===== src/rtl/i2c_slave_responder.sv =====
// I2C slave responder: oversampled SCL/SDA, START/STOP detection, 7-bit address match,
// byte writes out via DOUT/WE_OUT and byte reads fetched through RD_REQ/DIN.
module i2c_slave_responder #(
    parameter logic [6:0] SLAVE_ADDR = 7'h21
) (
    input  logic       CLK,
    input  logic       RST,
    input  logic       I2C_SCL,
    input  logic       I2C_SDA_IN,
    output logic       I2C_SDA_OE,
    output logic [7:0] DOUT,
    output logic       WE_OUT,
    input  logic [7:0] DIN,
    output logic       RD_REQ,
    output logic       BUSY,
    output logic       ADDR_HIT
);

    typedef enum logic [2:0] {
        IDLE, ADDR, ADDR_ACK, WR_BYTE, WR_ACK, RD_BYTE, RD_ACK, IGNORE
    } state_t;

    logic [2:0] scl_sync_q, sda_sync_q;
    logic       scl_rise_q, scl_fall_q, start_q, stop_q;
    logic       scl_rise_d, scl_fall_d, start_d, stop_d;

    state_t     state_q, state_d;
    logic [2:0] cnt_q, cnt_d;
    logic [6:0] shift_q, shift_d;
    logic [6:0] tx_q, tx_d;
    logic       rw_q, rw_d;
    logic       pend_q, pend_d;
    logic       oe_q, oe_d;
    logic [7:0] dout_q, dout_d;
    logic       we_q, we_d;
    logic       rd_req_q, rd_req_d;
    logic       busy_q, busy_d;
    logic       hit_q, hit_d;
    logic       sda_bit;

    assign sda_bit = sda_sync_q[2];

    // Strobes are registered so each bus event is seen as a single one-CLK pulse
    always_comb begin
        scl_rise_d = scl_sync_q[1] & ~scl_sync_q[2];
        scl_fall_d = ~scl_sync_q[1] & scl_sync_q[2];
        start_d    = scl_sync_q[1] & scl_sync_q[2] & sda_sync_q[2] & ~sda_sync_q[1];
        stop_d     = scl_sync_q[1] & scl_sync_q[2] & ~sda_sync_q[2] & sda_sync_q[1];
    end

    always_comb begin
        state_d  = state_q;
        cnt_d    = cnt_q;
        shift_d  = shift_q;
        tx_d     = tx_q;
        rw_d     = rw_q;
        pend_d   = pend_q;
        oe_d     = oe_q;
        dout_d   = dout_q;
        we_d     = 1'b0;
        rd_req_d = 1'b0;
        busy_d   = busy_q;
        hit_d    = hit_q;

        if (stop_q) begin
            state_d = IDLE;
            oe_d    = 1'b0;
            busy_d  = 1'b0;
            hit_d   = 1'b0;
            cnt_d   = 3'd0;
            pend_d  = 1'b0;
        end else if (start_q) begin
            state_d = ADDR;
            oe_d    = 1'b0;
            busy_d  = 1'b1;
            hit_d   = 1'b0;
            cnt_d   = 3'd0;
            pend_d  = 1'b0;
        end else begin
            case (state_q)
                IDLE: ;
                // ADDR_HIT doubles as the "address byte complete" flag for the ACK fall
                ADDR: begin
                    if (scl_rise_q) begin
                        shift_d = {shift_q[5:0], sda_bit};
                        cnt_d   = cnt_q + 3'd1;
                        if (cnt_q == 3'd7) begin
                            if (shift_q == SLAVE_ADDR && shift_q != 7'h00) begin
                                hit_d = 1'b1;
                                rw_d  = sda_bit;
                            end else begin
                                state_d = IGNORE;
                            end
                        end
                    end else if (scl_fall_q && hit_q) begin
                        oe_d    = 1'b1;
                        state_d = ADDR_ACK;
                    end
                end
                ADDR_ACK: begin
                    if (rw_q) begin
                        if (scl_rise_q) begin
                            rd_req_d = 1'b1;
                        end else if (scl_fall_q) begin
                            tx_d    = DIN[6:0];
                            oe_d    = ~DIN[7];
                            cnt_d   = 3'd0;
                            state_d = RD_BYTE;
                        end
                    end else if (scl_fall_q) begin
                        oe_d    = 1'b0;
                        cnt_d   = 3'd0;
                        state_d = WR_BYTE;
                    end
                end
                WR_BYTE: begin
                    if (scl_rise_q) begin
                        shift_d = {shift_q[5:0], sda_bit};
                        cnt_d   = cnt_q + 3'd1;
                        if (cnt_q == 3'd7) begin
                            dout_d = {shift_q, sda_bit};
                            we_d   = 1'b1;
                            pend_d = 1'b1;
                        end
                    end else if (scl_fall_q && pend_q) begin
                        oe_d    = 1'b1;
                        pend_d  = 1'b0;
                        state_d = WR_ACK;
                    end
                end
                WR_ACK: begin
                    if (scl_fall_q) begin
                        oe_d    = 1'b0;
                        cnt_d   = 3'd0;
                        state_d = WR_BYTE;
                    end
                end
                // Bit 7 went out on entry; falls 1..7 present bits 6..0, the 8th releases SDA
                RD_BYTE: begin
                    if (scl_fall_q) begin
                        if (cnt_q == 3'd7) begin
                            oe_d    = 1'b0;
                            cnt_d   = 3'd0;
                            state_d = RD_ACK;
                        end else begin
                            tx_d  = {tx_q[5:0], 1'b0};
                            oe_d  = ~tx_q[6];
                            cnt_d = cnt_q + 3'd1;
                        end
                    end
                end
                RD_ACK: begin
                    if (scl_rise_q) begin
                        if (!sda_bit) begin
                            rd_req_d = 1'b1;
                            pend_d   = 1'b1;
                        end else begin
                            state_d = IGNORE;
                        end
                    end else if (scl_fall_q && pend_q) begin
                        tx_d    = DIN[6:0];
                        oe_d    = ~DIN[7];
                        pend_d  = 1'b0;
                        cnt_d   = 3'd0;
                        state_d = RD_BYTE;
                    end
                end
                IGNORE: oe_d = 1'b0;
                default: state_d = IDLE;
            endcase
        end
    end

    // Sync chains reset to the idle-bus level so release of reset creates no false edges
    always_ff @(posedge CLK or posedge RST) begin
        if (RST) begin
            scl_sync_q <= 3'b111;
            sda_sync_q <= 3'b111;
            scl_rise_q <= 1'b0;
            scl_fall_q <= 1'b0;
            start_q    <= 1'b0;
            stop_q     <= 1'b0;
            state_q    <= IDLE;
            cnt_q      <= 3'd0;
            shift_q    <= 7'd0;
            tx_q       <= 7'd0;
            rw_q       <= 1'b0;
            pend_q     <= 1'b0;
            oe_q       <= 1'b0;
            dout_q     <= 8'h00;
            we_q       <= 1'b0;
            rd_req_q   <= 1'b0;
            busy_q     <= 1'b0;
            hit_q      <= 1'b0;
        end else begin
            scl_sync_q <= {scl_sync_q[1:0], I2C_SCL};
            sda_sync_q <= {sda_sync_q[1:0], I2C_SDA_IN};
            scl_rise_q <= scl_rise_d;
            scl_fall_q <= scl_fall_d;
            start_q    <= start_d;
            stop_q     <= stop_d;
            state_q    <= state_d;
            cnt_q      <= cnt_d;
            shift_q    <= shift_d;
            tx_q       <= tx_d;
            rw_q       <= rw_d;
            pend_q     <= pend_d;
            oe_q       <= oe_d;
            dout_q     <= dout_d;
            we_q       <= we_d;
            rd_req_q   <= rd_req_d;
            busy_q     <= busy_d;
            hit_q      <= hit_d;
        end
    end

    assign I2C_SDA_OE = oe_q;
    assign DOUT       = dout_q;
    assign WE_OUT     = we_q;
    assign RD_REQ     = rd_req_q;
    assign BUSY       = busy_q;
    assign ADDR_HIT   = hit_q;

endmodule


===== config.mk =====
export PLATFORM = asap7
export DESIGN_NAME = i2c_slave_responder
export DESIGN_NICKNAME = d
export VERILOG_FILES = /design/src/rtl/i2c_slave_responder.sv
export SDC_FILE = /design/constraint.sdc
export NUM_CORES = 1
export LEC_CHECK = 0
export BUFFER_PORTS_ARGS = -buffer_cell BUFx4_ASAP7_75t_R
export CAP_MARGIN = 10
export CORE_AREA = 1.5 1.5 9.5 9.7
export CORNER = BC
export CTS_CLUSTER_DIAMETER = 40
export DETAILED_ROUTE_END_ITERATION = 7
export DIE_AREA = 0 0 11 11.2
export PLACE_DENSITY_LB_ADDON = 0.05
export SLEW_MARGIN = 20
export SYNTH_ARGS = -nofsm -noshare
export SYNTH_HDL_FRONTEND = slang
export SYNTH_SLANG_ARGS = --single-unit

===== constraint.sdc =====
# times in ps, capacitances in fF
create_clock -name CLK -period 240 [get_ports CLK]
set_input_delay 36 -clock CLK [delete_from_list [all_inputs] [get_ports CLK]]
set_output_delay 36 -clock CLK [all_outputs]
set_load 5 [all_outputs]

**After elaboration in Yosys (flattened, before gate mapping)**

Cells that the tools add are included.

- Reductions and logical operators: 24
- Add/sub/neg operators: 1
- Eq/ne operators: 34
- Bitwise operators: 15
- Multipliers: 0
- Shifts and indexed selects: 0
- Order comparisons: 0
- Muxes and demuxes: 80
- Divide/modulo/power cells: 0

Operators by type and width:

| cell | count |
|---|---|
| two-way mux 3 bit | 27 |
| two-way mux 7 bit | 7 |
| != test 5 bit, second input constant | 9 |
| two-way mux 1 bit | 40 |
| != test 4 bit, second input constant | 8 |
| case mux 7 bit (3 select lines) | 1 |
| AND reduction 10 bit | 2 |
| case mux 3 bit (6 select lines) | 1 |
| equality test 3 bit, second input constant | 5 |
| case mux 3 bit (5 select lines) | 1 |
| nonzero test 3 bit | 5 |
| != test 2 bit, second input constant | 7 |
| nonzero test 7 bit | 2 |
| AND reduction 12 bit | 1 |
| AND reduction 6 bit | 2 |
| nonzero test 9 bit | 1 |
| inverter 1 bit | 8 |
| AND reduction 4 bit | 2 |
| nonzero test 8 bit | 1 |
| AND 1 bit | 7 |
| equality test 7 x 6 -> 1 bit, second input constant | 1 |
| case mux 1 bit (7 select lines) | 1 |
| equality test 3 x 2 -> 1 bit, second input constant | 2 |
| AND reduction 5 bit | 1 |
| other kinds (9) | 12 |

- Latch bits: 0
- Bits in writable memories: 0
- Memories: 0
- Input bits: 12
- Word-level logic and storage cells: 172
- Bits in read-only memories: 0
- Bits in registers: 45
- Output and inout bits: 13

**Longest topological paths before layout**

Gate-level depths: netlist of the first run.

- Word-level depth: 8
- Depth in mapped cells: 9

**Worst setup path after synthesis of the first run**

Ideal clock, no wire load.

- Kind: register to register
- Start: register state_q[1]
- End: register tx_q[1]
- Buffers on the path: 1
- Library setup time: 14.6 ps
- Period minus slack after synthesis: 219.5 ps
- Arrival: 204.9 ps
- Path slack: 20.5 ps
- Cell stages (with the launch flop): 8
- Cells stage by stage: DFFASRHQNx1 -> NOR2x2 -> OA211x2 -> AO21x1 -> OR4x2 -> BUFx6f -> NAND2x1 -> OA21x2

- Longest elaborated chain between the ends: 3
- Elaborated cells on any way between the ends: 13

Ends and longest elaborated chain:

| what | line | RTL |
|---|---|---|
| from (decl) | 27 | `state_t state_q, state_d;` |
| from (signal assigned) | 202 | `state_q <= state_d;` |
| equality test 3 bit / equality test 3 x 2 -> 1 bit (equally long branches) | 80 | `case (state_q)` |
| != test 2 bit (no line) / nonzero test 3 bit (equally long branches) | - |  |
| AND reduction 10 bit (no line) | - |  |
| to (signal assigned) | 205 | `tx_q <= tx_d;` |
| to (decl) | 30 | `logic [6:0] tx_q, tx_d;` |

Several ways; a longest one is shown, not always the timed one.
A chain may end at the register's enable or synchronous reset.

**Worst setup path after layout of the first run**

- Start: register state_q[2]
- End: register state_q[1]

- Longest elaborated chain between the ends: 4
- Elaborated cells on any way between the ends: 22

Ends and longest elaborated chain:

| what | line | RTL |
|---|---|---|
| equality test 3 bit (tied with other cells) | 80 |  |
| case mux 3 bit (6 select lines) | 80 |  |
| two-way mux 3 bit | 72 | `end else if (start_q) begin` |
| two-way mux 3 bit | 65 | `if (stop_q) begin` |

Several ways; a longest one is shown, not always the timed one.

==> out/results.tsv, run 1 <==
stage	metric	value	unit
logic_synthesis	Synthesis Warnings	1	
sta	setup repair after global routing missed its margin	false	
floorplan	std cell rows	29	
clock_tree	buffer levels on the longest clock path	2	
power_and_ir_drop	Lkg Pwr	22.3	nW
global_routing	maximum number of pins on one net before global-route repair	19	
setup_path	reg2reg end	state_q[1]$_DFFE_PP0P_	
setup_path	worst reg2reg startpoint	state_q[2]$_DFFE_PP0P_	
drt	count of nets left with antenna violations after detail routing	0	
setup_path	endpoint required time on the critical path	268	ps
drt	drt pass-1 iters	4	
global_routing	grt ovf	0	
sta	Post-Route Setup TNS	0	ps
min_path	Worst Hold Depth	2	
clock_tree	number of hold buffers added after CTS	2	
placement	worst setup slack after placement	14.3	ps
drt	total length of routed wires	674	µm
sta	Tcrit/Tclk final	97.5	%
logic_synthesis	top cells by area in the synthesized netlist	DFFASRHQNx1, NAND2x1, OA21x2, AOI21x1, AND3x1	
power_and_ir_drop	internal power consumption	0.701	mW
logic_synthesis	most repeated cell in the gate-level netlist after synthesis	DFFASRHQNx1	
clock_tree	clock tree from TritonCTS	done	
setup_path	kind of critical path	reg -> reg	
setup_path	Setup crit start kind	flop	
drt	vias after detailed routing	2600	
clock_tree	post-CTS resize count	0	
drt	detail-routed net length per standard cell	1.69	µm
layout	number of diodes added for antenna fixing	0	
logic_synthesis	number of synthesized register bits	45	
clock_tree	Post-CTS Setup Bufs	0	
placement	placed wire-length estimate	523	µm
logic_synthesis	Post-Synthesis Cells	259	
power_and_ir_drop	peak supply drop	0.00679	V
run_status	status	finished clean	
sta	post-route worst setup slack	5.92	ps
setup_path	Worst Reg-to-Reg Cells	7	
logic_synthesis	dominant register cell in the synthesized netlist	DFFASRHQNx1	
clock_tree	CTS root buffer	BUFx2	
sta	final hold violation count	0	
min_path	destination of the worst hold path	sda_sync_q[0]$_DFF_PP1_	
sta	final slew viol count	0	
sta	Post-Route Skew	4.65	ps
logic_synthesis	Yosys top cell by area	DFFASRHQNx1	
floorplan	Total Die Area	123	µm²
sta	final number of setup-violating endpoints	0	
sta	min Tclk post-route	234	ps
setup_path	critical path peak fanout	11	
logic_synthesis	post-synthesis sequential area ratio	46.3	%
logic_synthesis	share of synthesized flip-flops with an asynchronous set or reset	100	%
clock_tree	cts bufs inserted	5	
power_and_ir_drop	combinational fraction of design power	54.6	%
layout	number of fill cells	361	
global_routing	global-route wire length before repair	1.11	mm
placement	number of placed instances with taps included	389	
clock_tree	H-tree level count	2	
sta	upper clock frequency limit	4270	MHz
drt	violation count after the first detailed-routing iteration	57	
power_and_ir_drop	portion of total power attributed to the clock network	11.7	%
floorplan	die extent in x	11	µm
power_and_ir_drop	part of the total power dissipated in sequential elements	33.7	%
global_routing	via count of the first global-routing pass	2356	
clock_tree	clock insertion delay at the later pin of the skew report	43	ps
drt	average vias per placed instance	6.52	
floorplan	Starting Density	59.3	%
logic_synthesis	Post-Synthesis Mean Instance Area	0.142	µm²
power_and_ir_drop	post-route total power	1.25	mW
layout	Final #Nets	352	
min_path	path category of the worst min-delay check	in -> reg	
setup_path	worst-case register-to-register setup slack	6	ps
drt	DRC violation count after routing	0	
floorplan	Boundary Pins	25	
logic_synthesis	synth unique cells	31	
sta	transition at the pin with the smallest max-transition slack	92.7	ps
floorplan	die height	11.2	µm
power_and_ir_drop	power per cell area	28500	mW/mm²
global_routing	global-route usage over all layers	6.81	%
clock_tree	number of sinks handled by clock tree synthesis	45	
setup_path	timing startpoint of the critical path	state_q[2]$_DFFE_PP0P_	
clock_tree	clock edge transition at the registers on the reported setup and hold paths	34	ps
flow_run	maximum capacitance violations	0	
sta	Slew HR	71.0	%
floorplan	Core Box Area	62.2	µm²
logic_synthesis	portion of synthesized cell area occupied by the leading cell type	46.3	%
logic_synthesis	most frequent cells after synthesis	DFFASRHQNx1, NAND2x1, INVx1, OA21x2, AND3x1	
setup_path	sort of element at the end of the critical path	flop	
power_and_ir_drop	net switching power	0.547	mW
setup_path	Worst EP arrival	263	ps
placement	count of input and output buffers	24	
min_path	startpoint of the most critical hold path	I2C_SDA_IN	
power_and_ir_drop	net switching share of the total power	43.8	%
placement	weighted congestion at the end of routability-driven global placement	0.607	
layout	post-layout utilization of the core	70.6	%
layout	Area growth, synth to finish	19.1	%
layout	fraction of layout instances using a drive strength above 1	29.3	%
logic_synthesis	synthesized area	36.8	µm²
layout	post-route non-filler standard cell count	399	
==> stage by stage <==
step           cell area, µm²  hold WS, ps
6_report                 43.9         5.14
5_1_grt                  43.9         1.63
4_1_cts                  43.9         4.22
3_5_place_dp             42.8         32.2
3_3_place_gp             42.8         31.3
2_1_floorplan            38.8         26.0
==> area by class of cell <==
type / instances / area (µm²) / share of cell area, %
clock buffers: 5 / 0.365 / 0.831
clock inverters: 3 / 0.525 / 1.20
inverters: 33 / 1.49 / 3.39
multi-input cells: 166 / 16.6 / 37.8
flip-flops and latches: 45 / 17.1 / 38.9
well taps: 58 / 1.69 / 3.86
tie cells: 45 / 1.97 / 4.49
repair buffers: 44 / 4.17 / 9.51
==> critical path, cell delays in order, from the launching register on <==
cell,delay [ps]
DFFASRHQNx1,60
BUFx3,28
NAND2x1,28
OR2x2,22
AO21x1,13
AND5x1,36
NAND2x1,17
AOI21x1,12
==> cell usage in the layout (no fill, tap or decap), drive strengths merged <==
| cell type | Yosys | layout |
|---|---|---|
| AND2 | 8 | 8 |
| AND3 | 16 | 16 |
| AND4 | 7 | 7 |
| AND5 | 1 | 1 |
| AO21 | 11 | 11 |
| AO31 | 1 | 1 |
| AO32 | 4 | 4 |
| AOI21 | 14 | 14 |
| AOI22 | 2 | 2 |
| AOI221 | 1 | 1 |
| BUF | 14 | 49 |
| CKINVDC | 0 | 1 |
| DFFASRHQN | 45 | 45 |
| INV | 33 | 35 |
| NAND2 | 34 | 34 |
| NOR2 | 8 | 8 |
| OA21 | 24 | 24 |
| OA211 | 6 | 6 |
| OA22 | 1 | 1 |
| OAI21 | 9 | 9 |
| OR2 | 3 | 3 |
| OR3 | 10 | 10 |
| OR4 | 4 | 4 |
| OR5 | 2 | 2 |
| TIEHI | 1 | 45 |
==> routing by layer <==
| layer | routed length (µm) | global-route usage [%] |
|---|---|---|
| M5 | 15 | 1.53 |
| M6 | 0 | 0 |
| M2 | 246 | 15.1 |
| M7 | 0 | 0 |
| M3 | 344 | 14.0 |
| M4 | 67 | 2.42 |
==> power groups by stage <==
stage	Sequential (mW)	Clock, mW	Combinational [mW]
CTS	0.421	0.148	0.677
global placement	0.428	0	0.669
finish	0.421	0.145	0.682
floorplan	0.425	0	0.606
detailed placement	0.428	0	0.675
global route	0.426	0.157	0.708
==> state kept, by name, indices dropped and copies added (netlist names), 3 cells and up <==
| signal | cells |
|---|---|
| tx_q | 7 |
| state_q | 3 |
| cnt_q | 3 |
| shift_q | 7 |
| DOUT | 8 |
| scl_sync_q | 3 |
| sda_sync_q | 3 |
==> cells by family after synthesis <==
group / count (synthesis) / synth area share (%)
flops: 45 / 46.3
compound gates: 73 / 22.1
buf+inv: 47 / 8.51
simple gates: 93 / 23.0
other cells: 1 / 0.119
==> worst max-delay path by stage <==
stage | endpoint
finish | state_q[1]$_DFFE_PP0P_
global route | tx_q[1]$_DFFE_PP0P_
CTS | tx_q[1]$_DFFE_PP0P_
detailed placement | tx_q[1]$_DFFE_PP0P_
global placement | tx_q[5]$_DFFE_PP0P_
floorplan | tx_q[1]$_DFFE_PP0P_
Note: power is estimated with default switching activity, not from simulation.
==> run 2, diff against run 1 <==
--- a/config.mk
+++ b/config.mk
@@ -5,7 +5,7 @@
 export SDC_FILE = /design/constraint.sdc
 export NUM_CORES = 1
 export LEC_CHECK = 0
-export BUFFER_PORTS_ARGS = -buffer_cell BUFx4_ASAP7_75t_R
+export BUFFER_PORTS_ARGS = -buffer_cell BUFx2_ASAP7_75t_R
 export CAP_MARGIN = 10
 export CORE_AREA = 1.5 1.5 9.5 9.7
 export CORNER = BC
@@ -13,6 +13,7 @@
 export DETAILED_ROUTE_END_ITERATION = 7
 export DIE_AREA = 0 0 11 11.2
 export PLACE_DENSITY_LB_ADDON = 0.05
+export RECOVER_POWER = 100
 export SLEW_MARGIN = 20
 export SYNTH_ARGS = -nofsm -noshare
 export SYNTH_HDL_FRONTEND = slang
==> run 2 against run 1 <==
  * Worst setup slack gained 6.2 ps
  * Maximum frequency grew 2.7%
  * Flip-flop and latch count is the same
  * Critical path type unchanged
  * Largest cell class unchanged
==> out/results.tsv, run 2 (same netlist as run 1, synthesis figures left out) <==
stage	metric	value	unit	change
run_status	status	finished clean		
power_and_ir_drop	post-route total power	1.23	mW	-1.6%
drt	violation count after the first detailed-routing iteration	35		-39%
floorplan	die extent in x	11	µm	unchanged
drt	total length of routed wires	647	µm	-4.0%
setup_path	Worst Reg-to-Reg Cells	7		unchanged
drt	detail-routed net length per standard cell	1.63	µm	-3.8%
sta	final slew viol count	0		unchanged
layout	Area growth, synth to finish	16.6	%	
setup_path	endpoint required time on the critical path	269	ps	about the same
clock_tree	H-tree level count	2		unchanged
global_routing	global-route wire length before repair	1.08	mm	-2.3%
setup_path	critical path peak fanout	6		-5
placement	placed wire-length estimate	500	µm	-4.5%
global_routing	grt ovf	0		unchanged
floorplan	Core Box Area	62.2	µm²	unchanged
layout	Final #Nets	351		-0.28%
layout	most frequent cells in the layout	DFFASRHQNx1, TIEHIx1, BUFx2		
setup_path	worst reg2reg startpoint	state_q[1]$_DFFE_PP0P_		
power_and_ir_drop	Lkg Pwr	21.1	nW	-5.4%
layout	fraction of layout instances using a drive strength above 1	28.8	%	-0.50 points
power_and_ir_drop	peak supply drop	0.00691	V	+1.8%
placement	weighted congestion at the end of routability-driven global placement	0.590		-2.8%
floorplan	Starting Density	59.3	%	unchanged
sta	Slew HR	73.3	%	+2.3 points
sta	Tcrit/Tclk final	95.0	%	-2.6 points
sta	upper clock frequency limit	4390	MHz	+2.7%
drt	average vias per placed instance	6.54		+0.37%
sta	final hold violation count	0		unchanged
min_path	destination of the worst hold path	tx_q[0]$_DFFE_PP0P_		
layout	Largest register FFs	8		unchanged
sta	Post-Route Setup TNS	0	ps	unchanged
global_routing	maximum number of pins on one net before global-route repair	19		unchanged
sta	Post-Route Skew	5.66	ps	+1.01 ps
layout	number of diodes added for antenna fixing	0		unchanged
clock_tree	clock tree from TritonCTS	done		
floorplan	Total Die Area	123	µm²	unchanged
layout	post-layout utilization of the core	69.1	%	-1.5 points
layout	number of fill cells	365		+1.1%
setup_path	worst-case register-to-register setup slack	12	ps	+6 ps
min_path	path category of the worst min-delay check	in -> reg		
floorplan	std cell rows	29		unchanged
sta	min Tclk post-route	228	ps	-6.16 ps
clock_tree	Post-CTS Setup Bufs	0		unchanged
drt	count of nets left with antenna violations after detail routing	0		unchanged
global_routing	global-route usage over all layers	6.56	%	-0.25 points
min_path	Worst Hold Depth	3		+1
drt	drt pass-1 iters	4		unchanged
floorplan	die height	11.2	µm	unchanged
setup_path	reg2reg end	state_q[0]$_DFFE_PP0P_		
clock_tree	number of sinks handled by clock tree synthesis	45		unchanged
clock_tree	clock insertion delay at the later pin of the skew report	43	ps	about the same
clock_tree	buffer levels on the longest clock path	2		unchanged
clock_tree	cts bufs inserted	5		unchanged
sta	setup repair after global routing missed its margin	false		
sta	final number of setup-violating endpoints	0		unchanged
floorplan	Boundary Pins	25		unchanged
drt	vias after detailed routing	2603		+0.12%
clock_tree	clock edge transition at the registers on the reported setup and hold paths	32	ps	-2 ps
setup_path	sort of element at the end of the critical path	flop		
global_routing	via count of the first global-routing pass	2350		-0.25%
power_and_ir_drop	power per cell area	28600	mW/mm²	+0.47%
setup_path	kind of critical path	reg -> reg		
setup_path	Worst EP arrival	256	ps	-6 ps
drt	DRC violation count after routing	0		unchanged
min_path	startpoint of the most critical hold path	DIN[0]		
clock_tree	CTS root buffer	BUFx2		
setup_path	Setup crit start kind	flop		
sta	transition at the pin with the smallest max-transition slack	85.3	ps	-7.35 ps
flow_run	maximum capacitance violations	0		unchanged
placement	count of input and output buffers	24		unchanged
-- run 2: cell types whose count changed in the layout (fill, tap and decap cells not counted), sizes merged --
cell  change
BUF       -1
-- run 2: what timing repair did --
item                                   in CTS  in global routing
gates resized for setup                     0                  0
endpoints found under the hold margin       2                  0
hold buffers                                4                  0
-- run 2: metal layers --
layer | vias to the layer above | global-route usage [%] | wire (µm)
M4 | 20 | 1.87 | 55
M1 | 993 | - | -
M3 | 156 | 13.0 | 317
M7 | - | 0 | 0
M5 | 0 | 1.60 | 17
M6 | 0 | 0 | 0
M2 | 1434 | 15.5 | 256
-- run 2: stage by stage --
| stage | std cells | hold slack [ps] | worst slack [ps] | cell area (µm²) |
|---|---|---|---|---|
| final | 398 | 3.47 | 12.1 | 42.9 |
| after CTS | 398 | 3.50 | 13.6 | 43.0 |
| after global placement | 386 | 31.2 | 19.5 | 41.9 |
| after detailed placement | 386 | 32.0 | 20.4 | 41.9 |
| after global routing | 398 | 1.32 | 7.12 | 42.9 |
| after floorplan | 303 | 26.0 | 20.5 | 38.8 |
-- run 2: worst max-delay path: stages (launching register included) --
cell and delay, ps:
DFFASRHQNx1 65, NOR2x2 16, BUFx2 23, AND4x1 34, AOI21x1 9, AND5x1 26
OA211x2 30, AOI21x1 9
-- run 2: worst max-delay path by stage --
stage | start | end | cells after the start
after floorplan | state_q[1]$_DFFE_PP0P_ | tx_q[1]$_DFFE_PP0P_ | 7
after global placement | state_q[2]$_DFFE_PP0P_ | cnt_q[2]$_DFFE_PP0P_ | 7
after detailed placement | state_q[2]$_DFFE_PP0P_ | cnt_q[1]$_DFFE_PP0P_ | 7
after CTS | state_q[2]$_DFFE_PP0P_ | state_q[1]$_DFFE_PP0P_ | 7
after global routing | state_q[2]$_DFFE_PP0P_ | I2C_SDA_OE$_DFFE_PP0P_ | 7
final | state_q[1]$_DFFE_PP0P_ | state_q[0]$_DFFE_PP0P_ | 7
-- run 2: final cells by class --
type                       count  area, µm²  area share (%)
inverter                      33       1.47            3.43
multi-input combinational    166       16.6            38.6
clock buffer                   5      0.365           0.849
sequential                    45       17.1            39.7
tie                           45       1.97            4.58
timing repair buffer          43       3.30            7.67
clock inverter                 3      0.496            1.15
tap                           58       1.69            3.94
-- run 2: report_power, final --
group          total (mW)  switching, mW  leakage (nW)  internal, mW
logic               0.661          0.351          15.6         0.310
registers           0.425         0.0886          5.07         0.336
clock network       0.142          0.102         0.442        0.0394
==> run 3, diff against run 2 <==
--- a/config.mk
+++ b/config.mk
@@ -7,11 +7,12 @@
 export LEC_CHECK = 0
 export BUFFER_PORTS_ARGS = -buffer_cell BUFx2_ASAP7_75t_R
 export CAP_MARGIN = 10
-export CORE_AREA = 1.5 1.5 9.5 9.7
+export CORE_AREA = 1.5 1.5 9.4 9.6
 export CORNER = BC
+export CTS_BUF_LIST = BUFx4_ASAP7_75t_R BUFx8_ASAP7_75t_R
 export CTS_CLUSTER_DIAMETER = 40
 export DETAILED_ROUTE_END_ITERATION = 7
-export DIE_AREA = 0 0 11 11.2
+export DIE_AREA = 0 0 10.9 11.1
 export PLACE_DENSITY_LB_ADDON = 0.05
 export RECOVER_POWER = 100
 export SLEW_MARGIN = 20
==> run 3 against run 2 <==
  * Core utilization up 0.90 points
  * Register-to-register slack lost 3 ps
  * First-iteration DRC count increased by 63%
  * Sequential share of layout area down 0.24 points
  * Die area fell by 1.8%
  * Power is 2.7% higher
  * Worst hold slack worse by 1.9 ps
  * Clock power increased by 18%
  * Largest cell class unchanged
  * Combinational power rose by 1%
  * Cell area up 0.61%
  * Wire length up 2.9%
  * Critical path depth did not move
==> out/results.tsv, run 3 (same netlist as run 1, synthesis figures left out) <==
stage	metric	value	unit	change
drt	detail-routed net length per standard cell	1.67	µm	+2.7%
setup_path	worst reg2reg startpoint	state_q[2]$_DFFE_PP0P_		
drt	routed length on M3	336	µm	+6.0%
floorplan	std cell rows	29		unchanged
sta	Tcrit/Tclk final	96.3	%	+1.4 points
floorplan	Boundary Pins	25		unchanged
floorplan	Core Box Area	61.7	µm²	-0.68%
setup_path	capturing instance or port of the critical path	cnt_q[1]$_DFFE_PP0P_		
drt	count of nets left with antenna violations after detail routing	0		unchanged
setup_path	kind of critical path	reg -> reg		
power_and_ir_drop	power per cell area	29200	mW/mm²	+2.1%
clock_tree	clock edge transition at the registers on the reported setup and hold paths	22	ps	-10 ps
drt	average vias per placed instance	6.64		+1.6%
drt	total routed wire length on the M2 layer	252	µm	-1.6%
drt	DRC violation count after routing	0		unchanged
global_routing	grt ovf	0		unchanged
floorplan	die extent in x	10.9	µm	-0.91%
setup_path	worst-case register-to-register setup slack	9	ps	-3 ps
power_and_ir_drop	peak supply drop	0.00645	V	-6.7%
clock_tree	post-CTS resize count	0		unchanged
layout	Largest register FFs	8		unchanged
global_routing	global-route wire length before repair	1.08	mm	about the same
sta	Post-Route Skew	3.37	ps	-2.29 ps
min_path	Worst Hold Depth	3		unchanged
drt	violation count after the first detailed-routing iteration	57		+63%
setup_path	timing startpoint of the critical path	state_q[2]$_DFFE_PP0P_		
flow_run	maximum capacitance violations	0		unchanged
sta	final hold slack	1.61	ps	-1.86 ps
power_and_ir_drop	Lkg Pwr	21.4	nW	+1.3%
layout	Area growth, synth to finish	17.3	%	
drt	M4 layer wire length in the routed design	62	µm	+13%
clock_tree	H-tree level count	2		unchanged
floorplan	Total Die Area	121	µm²	-1.8%
sta	upper clock frequency limit	4320	MHz	-1.4%
sta	Post-Route Setup TNS	0	ps	unchanged
layout	number of fill cells	348		-4.7%
sta	setup repair after global routing missed its margin	false		
layout	number of diodes added for antenna fixing	0		unchanged
layout	Final #Nets	352		+0.28%
sta	final hold violation count	0		unchanged
setup_path	Setup crit start kind	flop		
placement	count of input and output buffers	24		unchanged
drt	uppermost signal routing layer after detailed routing	M5		
global_routing	maximum number of pins on one net before global-route repair	46		+27
placement	placed wire-length estimate	498	µm	-0.36%
global_routing	global-route usage over all layers	6.75	%	+0.18 points
global_routing	via count of the first global-routing pass	2368		+0.77%
clock_tree	CTS root buffer	BUFx4		
floorplan	die height	11.1	µm	-0.89%
clock_tree	buffer levels on the longest clock path	2		unchanged
drt	total length of routed wires	666	µm	+2.9%
clock_tree	clock tree from TritonCTS	done		
clock_tree	Post-CTS Setup Bufs	0		unchanged
layout	most frequent cells in the layout	DFFASRHQNx1, TIEHIx1, NAND2x1		
floorplan	Starting Density	59.7	%	+0.41 points
layout	area used by multi-input combinational logic	16.6	µm²	unchanged
layout	fraction of layout instances using a drive strength above 1	29.3	%	+0.50 points
placement	weighted congestion at the end of routability-driven global placement	0.561		-5.0%
clock_tree	cts bufs inserted	5		unchanged
sta	final slew viol count	0		unchanged
setup_path	sort of element at the end of the critical path	flop		
sta	final number of setup-violating endpoints	0		unchanged
clock_tree	number of hold buffers added after CTS	3		-1
setup_path	Worst EP arrival	262	ps	+6 ps
setup_path	critical path peak fanout	9		+3
setup_path	reg2reg end	cnt_q[1]$_DFFE_PP0P_		
layout	area taken by flip-flops and latches	17.1	µm²	unchanged
clock_tree	number of sinks handled by clock tree synthesis	45		unchanged
clock_tree	clock insertion delay at the later pin of the skew report	44	ps	about the same
setup_path	endpoint required time on the critical path	271	ps	+2 ps
run_status	status	finished clean		
min_path	path category of the worst min-delay check	in -> reg		
sta	transition at the pin with the smallest max-transition slack	148	ps	+62.8 ps
sta	min Tclk post-route	231	ps	+3.30 ps
drt	vias after detailed routing	2650		+1.8%
sta	Slew HR	53.7	%	-20 points
setup_path	Worst Reg-to-Reg Cells	7		unchanged
drt	drt pass-1 iters	2		-2
==> run 3: worst min-delay path by stage <==
stage	start	to	slack, ps
3_5_place_dp	sda_sync_q[0]$_DFF_PP1_	sda_sync_q[1]$_DFF_PP1_	32
6_report	DIN[0]	tx_q[0]$_DFFE_PP0P_	2
3_3_place_gp	sda_sync_q[0]$_DFF_PP1_	sda_sync_q[1]$_DFF_PP1_	31
5_1_grt	DIN[0]	tx_q[0]$_DFFE_PP0P_	2
4_1_cts	I2C_SCL	scl_sync_q[0]$_DFF_PP1_	0.09
2_1_floorplan	I2C_SCL	scl_sync_q[0]$_DFF_PP1_	26
==> run 3: area by class of cell <==
type	count	area share [%]
clock inverter	3	1.21
sequential	45	39.5
tap	58	3.91
inverter	33	3.44
timing repair buffer	44	7.80
tie	45	4.56
clock buffer	5	1.18
multi-input combinational	166	38.4
==> run 3: through the flow <==
stage | utilization (%) | instance area [µm²] | instances | power (mW) | setup WS [ps]
2_1_floorplan | - | 38.8 | 303 | 1.03 | 20.5
3_3_place_gp | 68.0 | 42.0 | 387 | 1.09 | 17.2
3_5_place_dp | 68.0 | 42.0 | 387 | 1.09 | 16.4
4_1_cts | 70.1 | 43.3 | 398 | 1.26 | 12.2
5_1_grt | 70.0 | 43.2 | 399 | 1.30 | 4.48
6_report | 70.0 | 43.2 | 399 | 1.26 | 8.78
==> run 3: power by group <==
part / switching, mW / total [mW] / internal (mW)
sequential: 0.0882 / 0.425 / 0.337
combinational: 0.355 / 0.668 / 0.313
clock: 0.107 / 0.168 / 0.0614
==> run 3: metal layers <==
layer | up-vias | track usage, %
M1 | 995 | -
M2 | 1475 | 15.4
M3 | 160 | 13.6
M4 | 20 | 2.16
M5 | 0 | 1.58
M6 | 0 | 0
M7 | - | 0
==> run 3: worst max-delay path, cell delays in order (launching register included) <==
cell and delay (ps):
DFFASRHQNx1 63, BUFx3 28, AND2x2 19, OR3x1 29
OA211x2 27, AO21x1 22, AO21x1 21, OAI21x1 6
